<file path="src/rtl/stream_req_arbiter.sv">
// Round-robin arbiter sharing one filter/input streamer among NUM_PE PE controllers.
// Optional beat-timeout watchdog enabled by defining STREAM_ARB_TIMEOUT_EN.
module stream_req_arbiter #(
  parameter int unsigned NUM_PE  = 4,
  parameter int unsigned K_W     = 6,
  parameter int unsigned LAYER_W = 3,
  parameter int unsigned TIMEOUT = 1023,
  localparam int unsigned PE_W   = $clog2(NUM_PE)
) (
  input  logic                       i_clk,
  input  logic                       i_rst_n,
  input  logic [NUM_PE-1:0]          i_req_filter_valid,
  input  logic [NUM_PE-1:0]          i_req_input_valid,
  input  logic [NUM_PE*K_W-1:0]      i_req_filter_k,
  input  logic [NUM_PE*LAYER_W-1:0]  i_req_layer,
  output logic                       o_cmd_valid,
  input  logic                       i_cmd_ready,
  output logic                       o_cmd_type,
  output logic [PE_W-1:0]            o_cmd_pe,
  output logic [K_W-1:0]             o_cmd_k,
  output logic [LAYER_W-1:0]         o_cmd_layer,
  input  logic                       i_beat_valid,
  input  logic                       i_beat_last,
  output logic [NUM_PE-1:0]          o_filter_finish,
  output logic [NUM_PE-1:0]          o_input_finish,
  output logic                       o_busy,
  output logic                       o_err_timeout
);

  typedef enum logic [1:0] {StIdle, StCmd, StXfer, StDone} state_e;

  state_e               r_state;
  logic [PE_W-1:0]      r_rr_ptr;
  logic [PE_W-1:0]      r_pe;
  logic [NUM_PE-1:0]    r_mask;
  logic                 r_type;
  logic [K_W-1:0]       r_k;
  logic [LAYER_W-1:0]   r_layer;
  logic [15:0]          r_beat_cnt;
  logic                 r_cmd_valid;
  logic [NUM_PE-1:0]    r_filter_finish;
  logic [NUM_PE-1:0]    r_input_finish;
  logic                 r_err_timeout;

  logic [NUM_PE-1:0]    w_req;
  logic                 w_gnt_found;
  logic [PE_W-1:0]      w_gnt_pe;
  logic [K_W-1:0]       w_gnt_k;
  logic [LAYER_W-1:0]   w_gnt_layer;
  logic                 w_gnt_filter;
  int unsigned          w_idx;
  logic [PE_W-1:0]      w_pe_next;
  logic [NUM_PE-1:0]    w_fin_onehot;

`ifdef STREAM_ARB_TIMEOUT_EN
  localparam int unsigned IDLE_W = $clog2(TIMEOUT + 1);
  logic [IDLE_W-1:0]    r_idle_cnt;
`endif

  // The just-served PE is masked for one IDLE cycle while it drops its request
  assign w_req = (i_req_filter_valid | i_req_input_valid) & ~r_mask;

  always_comb begin
    w_gnt_found  = 1'b0;
    w_gnt_pe     = '0;
    w_gnt_k      = '0;
    w_gnt_layer  = '0;
    w_gnt_filter = 1'b0;
    w_idx        = 0;
    for (int unsigned off = 0; off < NUM_PE; off++) begin
      w_idx = (32'(r_rr_ptr) + off) % NUM_PE;
      if (!w_gnt_found && w_req[w_idx]) begin
        w_gnt_found  = 1'b1;
        w_gnt_pe     = PE_W'(w_idx);
        w_gnt_k      = i_req_filter_k[w_idx*K_W +: K_W];
        w_gnt_layer  = i_req_layer[w_idx*LAYER_W +: LAYER_W];
        w_gnt_filter = i_req_filter_valid[w_idx];
      end
    end
  end

  assign w_pe_next    = (r_pe == PE_W'(NUM_PE - 1)) ? '0 : r_pe + 1'b1;
  assign w_fin_onehot = NUM_PE'(1) << r_pe;

  always_ff @(posedge i_clk or negedge i_rst_n) begin
    if (!i_rst_n) begin
      r_state         <= StIdle;
      r_rr_ptr        <= '0;
      r_pe            <= '0;
      r_mask          <= '0;
      r_type          <= 1'b0;
      r_k             <= '0;
      r_layer         <= '0;
      r_beat_cnt      <= '0;
      r_cmd_valid     <= 1'b0;
      r_filter_finish <= '0;
      r_input_finish  <= '0;
      r_err_timeout   <= 1'b0;
`ifdef STREAM_ARB_TIMEOUT_EN
      r_idle_cnt      <= '0;
`endif
    end else begin
      r_mask          <= '0;
      r_filter_finish <= '0;
      r_input_finish  <= '0;
      unique case (r_state)
        StIdle: begin
          if (w_gnt_found) begin
            r_pe        <= w_gnt_pe;
            r_k         <= w_gnt_k;
            r_layer     <= w_gnt_layer;
            r_type      <= ~w_gnt_filter;
            r_cmd_valid <= 1'b1;
            r_state     <= StCmd;
          end
        end
        StCmd: begin
          if (i_cmd_ready) begin
            r_cmd_valid <= 1'b0;
            r_beat_cnt  <= '0;
`ifdef STREAM_ARB_TIMEOUT_EN
            r_idle_cnt  <= '0;
`endif
            r_state     <= StXfer;
          end
        end
        StXfer: begin
          if (i_beat_valid) begin
            if (r_beat_cnt != 16'hffff) r_beat_cnt <= r_beat_cnt + 16'd1;
`ifdef STREAM_ARB_TIMEOUT_EN
            r_idle_cnt <= '0;
`endif
            if (i_beat_last) begin
              if (r_type) r_input_finish  <= w_fin_onehot;
              else        r_filter_finish <= w_fin_onehot;
              r_state <= StDone;
            end
          end
`ifdef STREAM_ARB_TIMEOUT_EN
          else if (r_idle_cnt == IDLE_W'(TIMEOUT - 1)) begin
            r_err_timeout <= 1'b1;
            if (r_type) r_input_finish  <= w_fin_onehot;
            else        r_filter_finish <= w_fin_onehot;
            r_state <= StDone;
          end else begin
            r_idle_cnt <= r_idle_cnt + 1'b1;
          end
`endif
        end
        StDone: begin
          // Filter done with input still pending: keep the grant for the input stream
          if (!r_type && i_req_input_valid[r_pe]) begin
            r_type      <= 1'b1;
            r_cmd_valid <= 1'b1;
            r_state     <= StCmd;
          end else begin
            r_rr_ptr <= w_pe_next;
            r_mask   <= w_fin_onehot;
            r_state  <= StIdle;
          end
        end
        default: r_state <= StIdle;
      endcase
    end
  end

  assign o_cmd_valid     = r_cmd_valid;
  assign o_cmd_type      = r_type;
  assign o_cmd_pe        = r_pe;
  assign o_cmd_k         = r_k;
  assign o_cmd_layer     = r_layer;
  assign o_filter_finish = r_filter_finish;
  assign o_input_finish  = r_input_finish;
  assign o_busy          = (r_state != StIdle);
  assign o_err_timeout   = r_err_timeout;

endmodule

</file>
<file path="config.mk">
export PLATFORM = ihp-sg13g2
export DESIGN_NAME = stream_req_arbiter
export DESIGN_NICKNAME = d
export VERILOG_FILES = /design/src/rtl/stream_req_arbiter.sv
export SDC_FILE = /design/constraint.sdc
export NUM_CORES = 1
export LEC_CHECK = 0
export BUFFER_PORTS_ARGS = -buffer_cell sg13g2_buf_2
export CAP_MARGIN = 15
export CORE_UTILIZATION = 45
export CTS_CLUSTER_SIZE = 8
export DETAILED_ROUTE_END_ITERATION = 8
export HOLD_SLACK_MARGIN = 0.1
export PLACE_DENSITY = 0.71
export SLEW_MARGIN = 30
export SYNTH_ARGS = -nofsm -noshare
export SYNTH_HDL_FRONTEND = slang
export SYNTH_SLANG_ARGS = --single-unit
</file>
<file path="constraint.sdc">
create_clock -name i_clk -period 4.11 [get_ports i_clk]
set_input_delay 0.6165 -clock i_clk [delete_from_list [all_inputs] [get_ports i_clk]]
set_output_delay 0.6165 -clock i_clk [all_outputs]
set_load 0.1 [all_outputs]
</file>
==> qor.txt, run 1 <==
Clock Tree Root -> buf_4
Antenna Nets Post-Route -> 0
R2R Path Start -> r_rr_ptr[1]
clk buf depth -> 2
Chip Height -> 126 um
IO buf count -> 70
GR Util All Layers -> 8.00%
first-pass GRT wire length -> 14100 um
largest cells by area after synthesis -> dfrbpq_1, a221oi_1, nor2_1
complex-gate fraction of the synthesized area -> 23.2%
internal power -> 821 uW
via count -> 2150
Comb power frac -> 51.5%
CTS Hold Bufs -> 0
Max VDD drop -> 2.71 mV
unrepaired setup endpoints after global routing -> false
DRT iter0 DRCs -> 174
largest area contributor in the netlist -> dfrbpq_1
FF-to-FF path depth -> 8
overall routed net length -> 9060 um
switching share of power -> 44.0%
clock group share of total power -> 10.6%
Tapcell Cnt -> 0
Worst setup EP type -> register
Hold Vio Cnt, Final -> 0
xor and xnor area share after synthesis -> 0.393%
Core Region -> 0.00785 sq mm
Syn Inst Count -> 257
CTS tree -> done
TritonCTS buffer count -> 9
Mean Syn Cell Area -> 14.4 sq um
mux contribution to synthesized area -> 2.56%
Die ar. -> 0.0158 sq mm
flop and latch count out of synthesis -> 29
internal reg-to-reg setup slack -> 2.37 ns
Ys Warns -> 1
syn_nets -> 306
DRC viols -> 0
post-layout util -> 56.5%
fraction of layout cells with a size suffix above 1 -> 23.7%
endpoints failing setup -> 0
measured slew at the worst slew-check pin -> 0.506 ns
filler instances -> 471
P_sw -> 645 uW
Rows -> 23
f_max -> 509 MHz
drt via density -> 6.36
worst-skew pair later-pin latency -> 0.22 ns
simple-gate portion of the synthesized area -> 28.6%
period utilisation layout -> 47.8%
Critical Path AT -> 2.04 ns
Crit Path Class -> primary input to register
CP max FO -> 8
initial antenna violation count -> 0
setup TNS -> 0 ns
Area Overhead vs Synth -> 20.1%
drt pass-1 iters -> 4
Mapped Area -> 0.00369 sq mm
Final #Nets -> 386
HPWL Detailed -> 7340 um
Min-Delay Path Class -> register to register
number of global-route vias before repair -> 2200
gr ovfl total -> 0
routability cong. -> 0.512
Worst EP required -> 4.19 ns
Final Skew -> 0.00842 ns
Worst-path clk slew -> 0.04 ns
largest net degree at the start of global routing -> 9
largest family of logic cells by synthesized area -> simple AND/OR/NAND/NOR gates
Yosys top cell area share -> 38.5%
Pins Over Slew Limit -> 0
reg2reg end -> o_cmd_k[0]
H-tree level count -> 3
Flop pwr share -> 38.0%
# clock sinks -> 29
Worst Setup SP -> i_req_filter_valid[0]
unique cell type count in the Yosys netlist -> 29
num ports -> 72
Critical Path End -> o_cmd_k[0]
post-CTS setup buffers -> 0
Seq/Total Area, Yosys -> 38.5%
wire length per cell -> 26.8 um
chip width -> 126 um
Max Cap Viol -> 0
max-fanout violation count -> 0
outcome -> finished clean
# diodes -> 0
nature of the critical path startpoint -> primary input
Slew Limit Headroom -> 79.8%
post_cts resized -> 0
Pleak -> 0.228 uW
Starting Density -> 47.0%
clock period minus worst slack -> 1.96 ns
Power Density -> 331 mW/mm^2
-- worst max-delay path, stage by stage --
cell	delay, ns
buf_2	0.07
or2_1	0.11
buf_1	0.14
a22oi_1	0.14
a22oi_1	0.14
o21ai_1	0.35
buf_1	0.25
nand2_1	0.08
a221oi_1	0.14
-- worst min path at each step --
stage | startpoint | to | slack (ns) | cells past startpoint
after floorplan | r_rr_ptr[0] | r_rr_ptr[0] | 0.40 | 2
after global placement | o_cmd_pe[1] | o_filter_finish[0] | 0.30 | 1
after detailed placement | o_cmd_k[3] | o_cmd_k[3] | 0.30 | 2
after CTS | o_cmd_pe[1] | o_filter_finish[1] | 0.31 | 1
after global routing | o_cmd_k[2] | o_cmd_k[2] | 0.34 | 2
final | o_cmd_pe[1] | o_filter_finish[1] | 0.30 | 1
-- layout by cell type (no fill, tap or decap) --
cell type,instances
nor2_2,1
nor2b_1,7
buf_1,18
nand2b_1,4
nand4_1,9
buf_4,9
nand3_1,16
a22oi_1,12
dfrbpq_1,29
or2_1,7
inv_1,16
a221oi_1,30
mux2_1,1
buf_2,70
nor3_1,10
and2_1,8
tielo,1
xnor2_1,1
nor2_1,28
o21ai_1,7
a21o_1,13
and4_1,1
a21oi_1,7
nand2_1,24
nor4_1,4
nand3b_1,2
mux4_1,2
and3_1,1
-- logic make-up (layout without fill, tap and decap cells) --
family	count (synthesis)	in the layout
buffers and inverters	32	113
XOR/XNOR	1	1
AND/OR/NAND/NOR	122	122
flip-flops	29	29
AO/OA/AOI/OAI	69	69
other	1	1
multiplexers	3	3
-- per-layer routing --
layer | wire (um) | part of all wire [%] | up-vias | track usage [%]
Metal1 | - | - | 1140 | -
Metal2 | 4900 | 54 | 938 | 20.8
Metal5 | 34 | 0.38 | - | 0
Metal4 | 362 | 4.0 | 3 | 0.332
Metal3 | 3760 | 41 | 69 | 12.0
-- synthesized netlist by cell type, drive strengths merged --
| cell | number |
|---|---|
| a221oi | 30 |
| or2 | 7 |
| and3 | 1 |
| buf | 19 |
| inv | 13 |
| o21ai | 7 |
| nor2 | 29 |
| nor3 | 10 |
| a21oi | 7 |
| mux2 | 1 |
| a21o | 13 |
| nand2 | 24 |
| and4 | 1 |
| nand3b | 2 |
| dfrbpq | 29 |
| a22oi | 12 |
| nand4 | 9 |
| nand3 | 16 |
| nor2b | 7 |
| mux4 | 2 |
| tielo | 1 |
| nand2b | 4 |
| xnor2 | 1 |
| and2 | 8 |
| nor4 | 4 |
-- registers in the layout, indices dropped and copies added, names as in the netlist --
name,count
o_cmd_k,6
o_filter_finish,4
o_input_finish,4
r_mask,4
o_cmd_layer,3
o_cmd_pe,2
r_rr_ptr,2
r_state,2
o_cmd_type,1
o_cmd_valid,1
-- area by class of cell --
class	count	area [sq um]	share of cell area (%)
sequential	29	1420	32.1
clock buffer	9	131	2.95
inverter	13	70.8	1.60
multi-input combinational	195	2020	45.6
clock inverter	3	16.3	0.368
tie	1	7.26	0.164
timing repair buffer	88	766	17.3
-- metrics by stage --
step	instance area (sq um)	power [uW]	hold slack [ns]	setup WS, ns	instances
5_1_grt	4430	1560	0.336	1.97	338
3_3_place_gp	4290	1310	0.297	1.96	326
2_1_floorplan	3690	1150	0.398	2.34	257
3_5_place_dp	4290	1310	0.301	1.92	326
6_report	4430	1470	0.304	2.15	338
4_1_cts	4430	1470	0.308	2.17	338
-- power groups by stage --
stage | sequential, uW | clock, uW | combinational, uW
floorplan | 763 | 0 | 384
global placement | 559 | 0 | 747
detailed placement | 560 | 0 | 754
CTS | 558 | 157 | 756
global route | 568 | 171 | 819
finish | 557 | 155 | 755
No activity file was read; power rests on OpenSTA's default activity.
==> run 2: changes to the inputs <==
--- a/config.mk
+++ b/config.mk
@@ -5,13 +5,14 @@
 export SDC_FILE = /design/constraint.sdc
 export NUM_CORES = 1
 export LEC_CHECK = 0
+export ABC_AREA = 1
 export BUFFER_PORTS_ARGS = -buffer_cell sg13g2_buf_2
 export CAP_MARGIN = 15
 export CORE_UTILIZATION = 45
 export CTS_CLUSTER_SIZE = 8
 export DETAILED_ROUTE_END_ITERATION = 8
 export HOLD_SLACK_MARGIN = 0.1
-export PLACE_DENSITY = 0.71
+export PLACE_DENSITY = 0.7
 export SLEW_MARGIN = 30
 export SYNTH_ARGS = -nofsm -noshare
 export SYNTH_HDL_FRONTEND = slang
==> constraint.sdc (replaced) <==
create_clock -name i_clk -period 1.84 [get_ports i_clk]
set_input_delay 0.276 -clock i_clk [delete_from_list [all_inputs] [get_ports i_clk]]
set_output_delay 0.276 -clock i_clk [all_outputs]
set_load 0.1 [all_outputs]
==> qor.txt, run 2 <==
outcome -> finished clean (unchanged)
Critical Path AT -> 1.68 ns (was 2.04 ns)
H-tree level count -> 3 (unchanged)
largest area contributor in the netlist -> dfrbpq_1 (unchanged)
Flop pwr share -> 33.3% (was 38.0%)
setup TNS -> 0 ns (unchanged)
# diodes -> 0 (unchanged)
Area Overhead vs Synth -> 21.1% (was 20.1%)
Seq/Total Area, Yosys -> 35.7% (was 38.5%)
Ys Warns -> 1 (unchanged)
Starting Density -> 46.8% (was 47.0%)
via count -> 2412 (was 2150)
wire length per cell -> 20.1 um (was 26.8 um)
CTS Hold Bufs -> 0 (unchanged)
Core Region -> 0.00849 sq mm (was 0.00785 sq mm)
Hold Vio Cnt, Final -> 0 (unchanged)
final non-filler cell total -> 443 (was 338)
Chip Height -> 129 um (was 126 um)
IO buf count -> 70 (unchanged)
count leader, synth -> nand2_1 (was a221oi_1)
Final #Nets -> 491 (was 386)
clock group share of total power -> 8.9% (was 10.6%)
nature of the critical path startpoint -> register (was primary input)
Yosys top cell area share -> 35.7% (was 38.5%)
Pins Over Slew Limit -> 0 (unchanged)
Syn Inst Count -> 350 (was 257)
commonest non-fill, non-tap cell in the layout -> nand2_1 (was buf_2)
clk buf depth -> 2 (unchanged)
CTS tree -> done (unchanged)
Worst EP required -> 1.93 ns (was 4.19 ns)
unique cell type count in the Yosys netlist -> 25 (was 29)
initial antenna violation count -> 0 (unchanged)
num ports -> 72 (unchanged)
HPWL Detailed -> 7470 um (was 7340 um)
placed insts -> 431 (was 326)
Mean Syn Cell Area -> 11.4 sq um (was 14.4 sq um)
DRT iter0 DRCs -> 154 (was 174)
Tapcell Cnt -> 0 (unchanged)
routability cong. -> 0.556 (was 0.512)
fraction of layout cells with a size suffix above 1 -> 20.3% (was 23.7%)
# clock sinks -> 29 (unchanged)
internal power -> 2020 uW (was 821 uW)
Min-Delay Path Class -> primary input to register (was register to register)
TritonCTS buffer count -> 9 (unchanged)
switching share of power -> 47.3% (was 44.0%)
DRC viols -> 0 (unchanged)
register area -> 0.00142 sq mm (unchanged)
unrepaired setup endpoints after global routing -> false (unchanged)
Worst-path clk slew -> 0.04 ns (about the same)
Comb power frac -> 57.8% (was 51.5%)
syn_nets -> 399 (was 306)
multi-input logic area -> 0.00219 sq mm (was 0.00202 sq mm)
flop and latch count out of synthesis -> 29 (unchanged)
CP max FO -> 7 (was 8)
endpoints failing setup -> 0 (unchanged)
GR Util All Layers -> 7.58% (was 8.00%)
P_sw -> 1810 uW (was 645 uW)
gr ovfl total -> 0 (unchanged)
overall routed net length -> 8890 um (was 9060 um)
first-pass GRT wire length -> 14100 um (about the same)
Top FF cell, synth -> dfrbpq_1 (unchanged)
Max VDD drop -> 7.60 mV (was 2.71 mV)
Antenna Nets Post-Route -> 0 (unchanged)
Crit Path Class -> register to register (was primary input to register)
Worst setup EP type -> register (unchanged)
max-fanout violation count -> 0 (unchanged)
Final Skew -> 0.00595 ns (was 0.00842 ns)
filler instances -> 530 (was 471)
Final Cell Area -> 0.00481 sq mm (was 0.00443 sq mm)
worst-skew pair later-pin latency -> 0.22 ns (about the same)
post-CTS setup buffers -> 0 (unchanged)
chip width -> 129 um (was 126 um)
most common library cells after synthesis -> nand2_1, inv_1, o21ai_1 (was a221oi_1, dfrbpq_1, nor2_1)
period utilisation layout -> 86.0%
Pleak -> 0.245 uW (was 0.228 uW)
largest net degree at the start of global routing -> 9 (unchanged)
Clock Tree Root -> buf_4 (unchanged)
post_cts resized -> 0 (unchanged)
post-layout util -> 56.7% (was 56.5%)
placed inst area -> 0.00467 sq mm (was 0.00429 sq mm)
largest cells by area after synthesis -> dfrbpq_1, nand2_1, o21ai_1 (was dfrbpq_1, a221oi_1, nor2_1)
drt pass-1 iters -> 4 (unchanged)
clock period minus worst slack -> 1.58 ns
Power Density -> 795 mW/mm^2 (was 331 mW/mm^2)
drt via density -> 5.44 (was 6.36)
number of global-route vias before repair -> 2360 (was 2200)
Max Cap Viol -> 0 (unchanged)
commonest cells after routing, fill and taps aside -> nand2_1, buf_2, inv_1, o21ai_1, nor2_1 (was buf_2, a221oi_1, dfrbpq_1, nor2_1, nand2_1)
Mapped Area -> 0.00398 sq mm (was 0.00369 sq mm)
Die ar. -> 0.0166 sq mm (was 0.0158 sq mm)
Rows -> 24 (was 23)
WHS -> 0.284 ns (was 0.304 ns)
f_max -> 632 MHz
Largest register FFs -> 6 (unchanged)
measured slew at the worst slew-check pin -> 0.240 ns (was 0.506 ns)
Slew Limit Headroom -> 90.4% (was 79.8%)
==> run 2: changes by cell type in the layout (fill, tap and decap cells not counted), moves of 9 or more <==
cell / delta
a21o_1: -12
a221oi_1: -29
a22oi_1: -12
o21ai_1: +31
nand2_1: +83
inv_1: +27
nor2_1: +9
nand2b_1: +9
==> run 2: layout make-up <==
type,count,area share [%]
Clock buffer,9,2.71
Multi-Input combinational cell,264,45.5
Sequential cell,29,29.5
Tie cell,1,0.151
Inverter,42,4.82
Timing Repair Buffer,95,17.0
Clock inverter,3,0.339
==> run 2: kinds of logic after synthesis <==
group	after synthesis	synth area share [%]
AOI/OAI and AO/OA	52	12.1
xor gates and xnor gates	1	0.365
buffers and inverters	56	9.04
DFF	29	35.7
other	1	0.183
and+or+nand+nor	211	42.6
==> run 2: through the flow <==
step                      worst slack [ns]  total power (uW)
after floorplan                      0.385              2990
after global placement               0.350              3470
after detailed placement             0.276              3500
after CTS                            0.265              3840
after global routing                 0.100              4120
final                                0.257              3820
==> run 2: worst paths after layout <==
| check | cells past startpoint | slack [ns] | end | start |
|---|---|---|---|---|
| setup / recovery | 12 | 0.26 | o_cmd_layer[2] | r_rr_ptr[0] |
| hold / removal | 3 | 0.28 | r_state[0] | i_cmd_ready |
| setup reg to reg | 12 | 0.26 | o_cmd_layer[2] | r_rr_ptr[0] |
| hold reg to reg | 2 | 0.30 | o_cmd_valid | o_cmd_valid |
| max in group asynchronous | 2 | 1.23 | r_rr_ptr[1] | i_rst_n |
| min in group asynchronous | 1 | 0.30 | r_mask[0] | i_rst_n |
==> run 2: worst max-delay path: stages, from the launching register on <==
cell and delay (ns):
dfrbpq_1 0.27, buf_1 0.16, inv_2 0.07, nand2_1 0.05, nand2_1 0.11, nor2_2 0.13, nand4_1 0.13, nand2_1 0.15
buf_1 0.17, nand2_1 0.07, nand3_1 0.05, nor2_1 0.04, nor2b_1 0.06
==> run 2: power groups by stage <==
stage	combinational, uW	clock, uW	sequential, uW
2_1_floorplan	1240	0	1750
6_report	2210	341	1270
4_1_cts	2220	347	1270
3_3_place_gp	2190	0	1280
5_1_grt	2460	373	1290
3_5_place_dp	2220	0	1280
==> run 2: layer usage <==
| metal | track usage [%] | share of wire, % | wire length (um) |
|---|---|---|---|
| Metal5 | 0 | 0.19 | 17 |
| Metal4 | 0 | 2.5 | 220 |
| Metal3 | 12.2 | 45 | 3960 |
| Metal2 | 18.9 | 53 | 4690 |
==> run 3: changes to the inputs <==
--- a/config.mk
+++ b/config.mk
@@ -8,11 +8,11 @@
 export ABC_AREA = 1
 export BUFFER_PORTS_ARGS = -buffer_cell sg13g2_buf_2
 export CAP_MARGIN = 15
-export CORE_UTILIZATION = 45
+export CORE_UTILIZATION = 54
 export CTS_CLUSTER_SIZE = 8
 export DETAILED_ROUTE_END_ITERATION = 8
 export HOLD_SLACK_MARGIN = 0.1
-export PLACE_DENSITY = 0.7
+export PLACE_DENSITY = 0.82
 export SLEW_MARGIN = 30
 export SYNTH_ARGS = -nofsm -noshare
 export SYNTH_HDL_FRONTEND = slang
==> qor.txt, run 3 (synthesis results as in run 2) <==
chip width -> 121 um (was 129 um)
endpoints failing setup -> 0 (unchanged)
unrepaired setup endpoints after global routing -> false (unchanged)
crit-path cells -> buf_1 > buf_1 > buf_1 > buf_1 > buf_1 > nand2_1 > o21ai_1 > nand2_1 > nand2_1 > nor2_1 > nor2b_1 (was buf_1 > inv_2 > nand2_1 > nand2_1 > nor2_2 > nand4_1 > nand2_1 > buf_1 > nand2_1 > nand3_1 > nor2_1 > nor2b_1)
H-tree level count -> 3 (unchanged)
CTS tree -> done (unchanged)
post_cts resized -> 0 (unchanged)
DRC viols -> 0 (unchanged)
setup TNS -> 0 ns (unchanged)
drt pass-1 iters -> 4 (unchanged)
Die ar. -> 0.0146 sq mm (was 0.0166 sq mm)
Worst Setup SP -> r_rr_ptr[0] (unchanged)
CP most frequent cell -> buf_1 (was nand2_1)
number of global-route vias before repair -> 2409 (was 2360)
Core Region -> 0.00711 sq mm (was 0.00849 sq mm)
routability cong. -> 0.560 (was 0.556)
max-fanout violation count -> 0 (unchanged)
Flop pwr share -> 33.3% (about the same)
GR Util All Layers -> 8.31% (was 7.58%)
Worst EP required -> 1.93 ns (about the same)
Final #Nets -> 492 (was 491)
Rows -> 22 (was 24)
Final Skew -> 0.00422 ns (was 0.00595 ns)
Crit Path Class -> register to register (unchanged)
register area -> 0.00142 sq mm (unchanged)
# diodes -> 0 (unchanged)
# clock sinks -> 29 (unchanged)
Worst-path clk slew -> 0.04 ns (about the same)
Antenna Nets Post-Route -> 0 (unchanged)
Worst setup EP type -> register (unchanged)
num ports -> 72 (unchanged)
worst-skew pair later-pin latency -> 0.21 ns (was 0.22 ns)
TritonCTS buffer count -> 9 (unchanged)
Tapcell Cnt -> 0 (unchanged)
DRT iter0 DRCs -> 116 (was 154)
outcome -> finished clean (unchanged)
f_max -> 640 MHz (was 632 MHz)
P_sw -> 1800 uW (was 1810 uW)
CP max FO -> 8 (was 7)
wire length per cell -> 19.4 um (was 20.1 um)
Clock Tree Root -> buf_4 (unchanged)
Comb power frac -> 58.0% (was 57.8%)
Min-Delay Path Class -> primary input to async pin (was primary input to register)
Worst path slowest cell -> dfrbpq_1 (unchanged)
measured slew at the worst slew-check pin -> 0.222 ns (was 0.240 ns)
initial antenna violation count -> 0 (unchanged)
Slew Limit Headroom -> 91.1% (was 90.4%)
Starting Density -> 55.9% (was 46.8%)
Largest register FFs -> 6 (unchanged)
internal power -> 2020 uW (about the same)
overall routed net length -> 8630 um (was 8890 um)
FF-to-FF path depth -> 11 (was 12)
slowest stage delay, CP -> 0.27 ns (about the same)
Hold Vio Cnt, Final -> 0 (unchanged)
Critical Path AT -> 1.65 ns (was 1.68 ns)
Max Cap Viol -> 0 (unchanged)
Chip Height -> 121 um (was 129 um)
multi-input logic area -> 0.00219 sq mm (unchanged)
clock period minus worst slack -> 1.56 ns (was 1.58 ns)
post-CTS setup buffers -> 0 (unchanged)
nature of the critical path startpoint -> register (unchanged)
R2R Path Start -> r_rr_ptr[0] (unchanged)
period utilisation layout -> 84.9% (was 86.0%)
commonest non-fill, non-tap cell in the layout -> nand2_1 (unchanged)
gr ovfl total -> 0 (unchanged)
Power Density -> 792 mW/mm^2 (was 795 mW/mm^2)
IO buf count -> 70 (unchanged)
filler instances -> 393 (was 530)
HPWL Detailed -> 7310 um (was 7470 um)
Pleak -> 0.164 uW (was 0.245 uW)
clk buf depth -> 2 (unchanged)
Metal3 WL -> 3640 um (was 3960 um)
Pins Over Slew Limit -> 0 (unchanged)
CTS Hold Bufs -> 0 (unchanged)
clock group share of total power -> 8.6% (was 8.9%)
largest net degree at the start of global routing -> 9 (unchanged)
fraction of layout cells with a size suffix above 1 -> 20.0% (was 20.3%)
commonest cells after routing, fill and taps aside -> nand2_1, buf_2, inv_1, o21ai_1, nor2_1 (unchanged)
Max VDD drop -> 10.5 mV (was 7.60 mV)
switching share of power -> 47.2% (was 47.3%)
Area Overhead vs Synth -> 21.2% (was 21.1%)
first-pass GRT wire length -> 13800 um (was 14100 um)
Tot Pwr -> 3820 uW (about the same)
via count -> 2440 (was 2412)
DRT Metal2 WL -> 4770 um (was 4690 um)
Metal4 WL -> 218 um (was 220 um)
drt via density -> 5.50 (was 5.44)
[run 3: cell types whose count changed in the layout (fill, tap and decap cells not counted)]
cell	before	now
buf_1	24	26
buf_2	71	70
[run 3: worst paths after layout]
| check | endpoint | slack [ns] |
|---|---|---|
| hold reg to reg | r_mask[0] | 0.30 |
| min in group i_clk | r_state[0] | 0.29 |
| setup reg to reg | o_cmd_layer[2] | 0.28 |
| max in group asynchronous | o_cmd_k[4] | 1.13 |
| setup / recovery | o_cmd_layer[2] | 0.28 |
| hold / removal | r_state[0] | 0.26 |
[run 3: power groups by stage]
stage	registers, uW	clock network [uW]	logic [uW]
global placement	1280	0	2150
floorplan	1750	0	1240
global route	1290	369	2430
CTS	1280	337	2210
finish	1270	330	2220
detailed placement	1280	0	2200
[run 3: per-layer routing]
metal / share of wire (%) / GRT usage [%] / vias to the layer above
Metal3: 42 / 12.3 / 48
Metal2: 55 / 22.0 / 1082
Metal5: 0 / 0 / -
Metal1: - / - / 1310
Metal4: 2.5 / 0 / 0
[run 3: cell type report]
| type | count | area share (%) |
|---|---|---|
| multi-input cells | 264 | 45.4 |
| flip-flops and latches | 29 | 29.5 |
| repair buffers | 96 | 17.1 |
| inverters | 42 | 4.82 |
| clock buffers | 9 | 2.71 |
| clock inverters | 3 | 0.339 |
| tie cells | 1 | 0.151 |
[run 3: critical path: cells and delay by family, from the launching register on]
kind / cells / cell delay (ns)
and+or+nand+nor: 5 / 0.28
DFF: 1 / 0.27
buffers and inverters: 5 / 0.85
AOI/OAI and AO/OA: 1 / 0.05
[run 3: stage by stage]
stage	instance area [sq um]	worst slack, ns	instances	utilization, %	hold WS [ns]
6_report	4820	0.277	444	67.8	0.264
5_1_grt	4820	0.0766	444	67.8	0.249
4_1_cts	4820	0.274	444	67.8	0.268
3_5_place_dp	4670	0.273	432	65.8	0.285
3_3_place_gp	4670	0.325	432	65.8	0.275
2_1_floorplan	3980	0.385	350	-	0.342
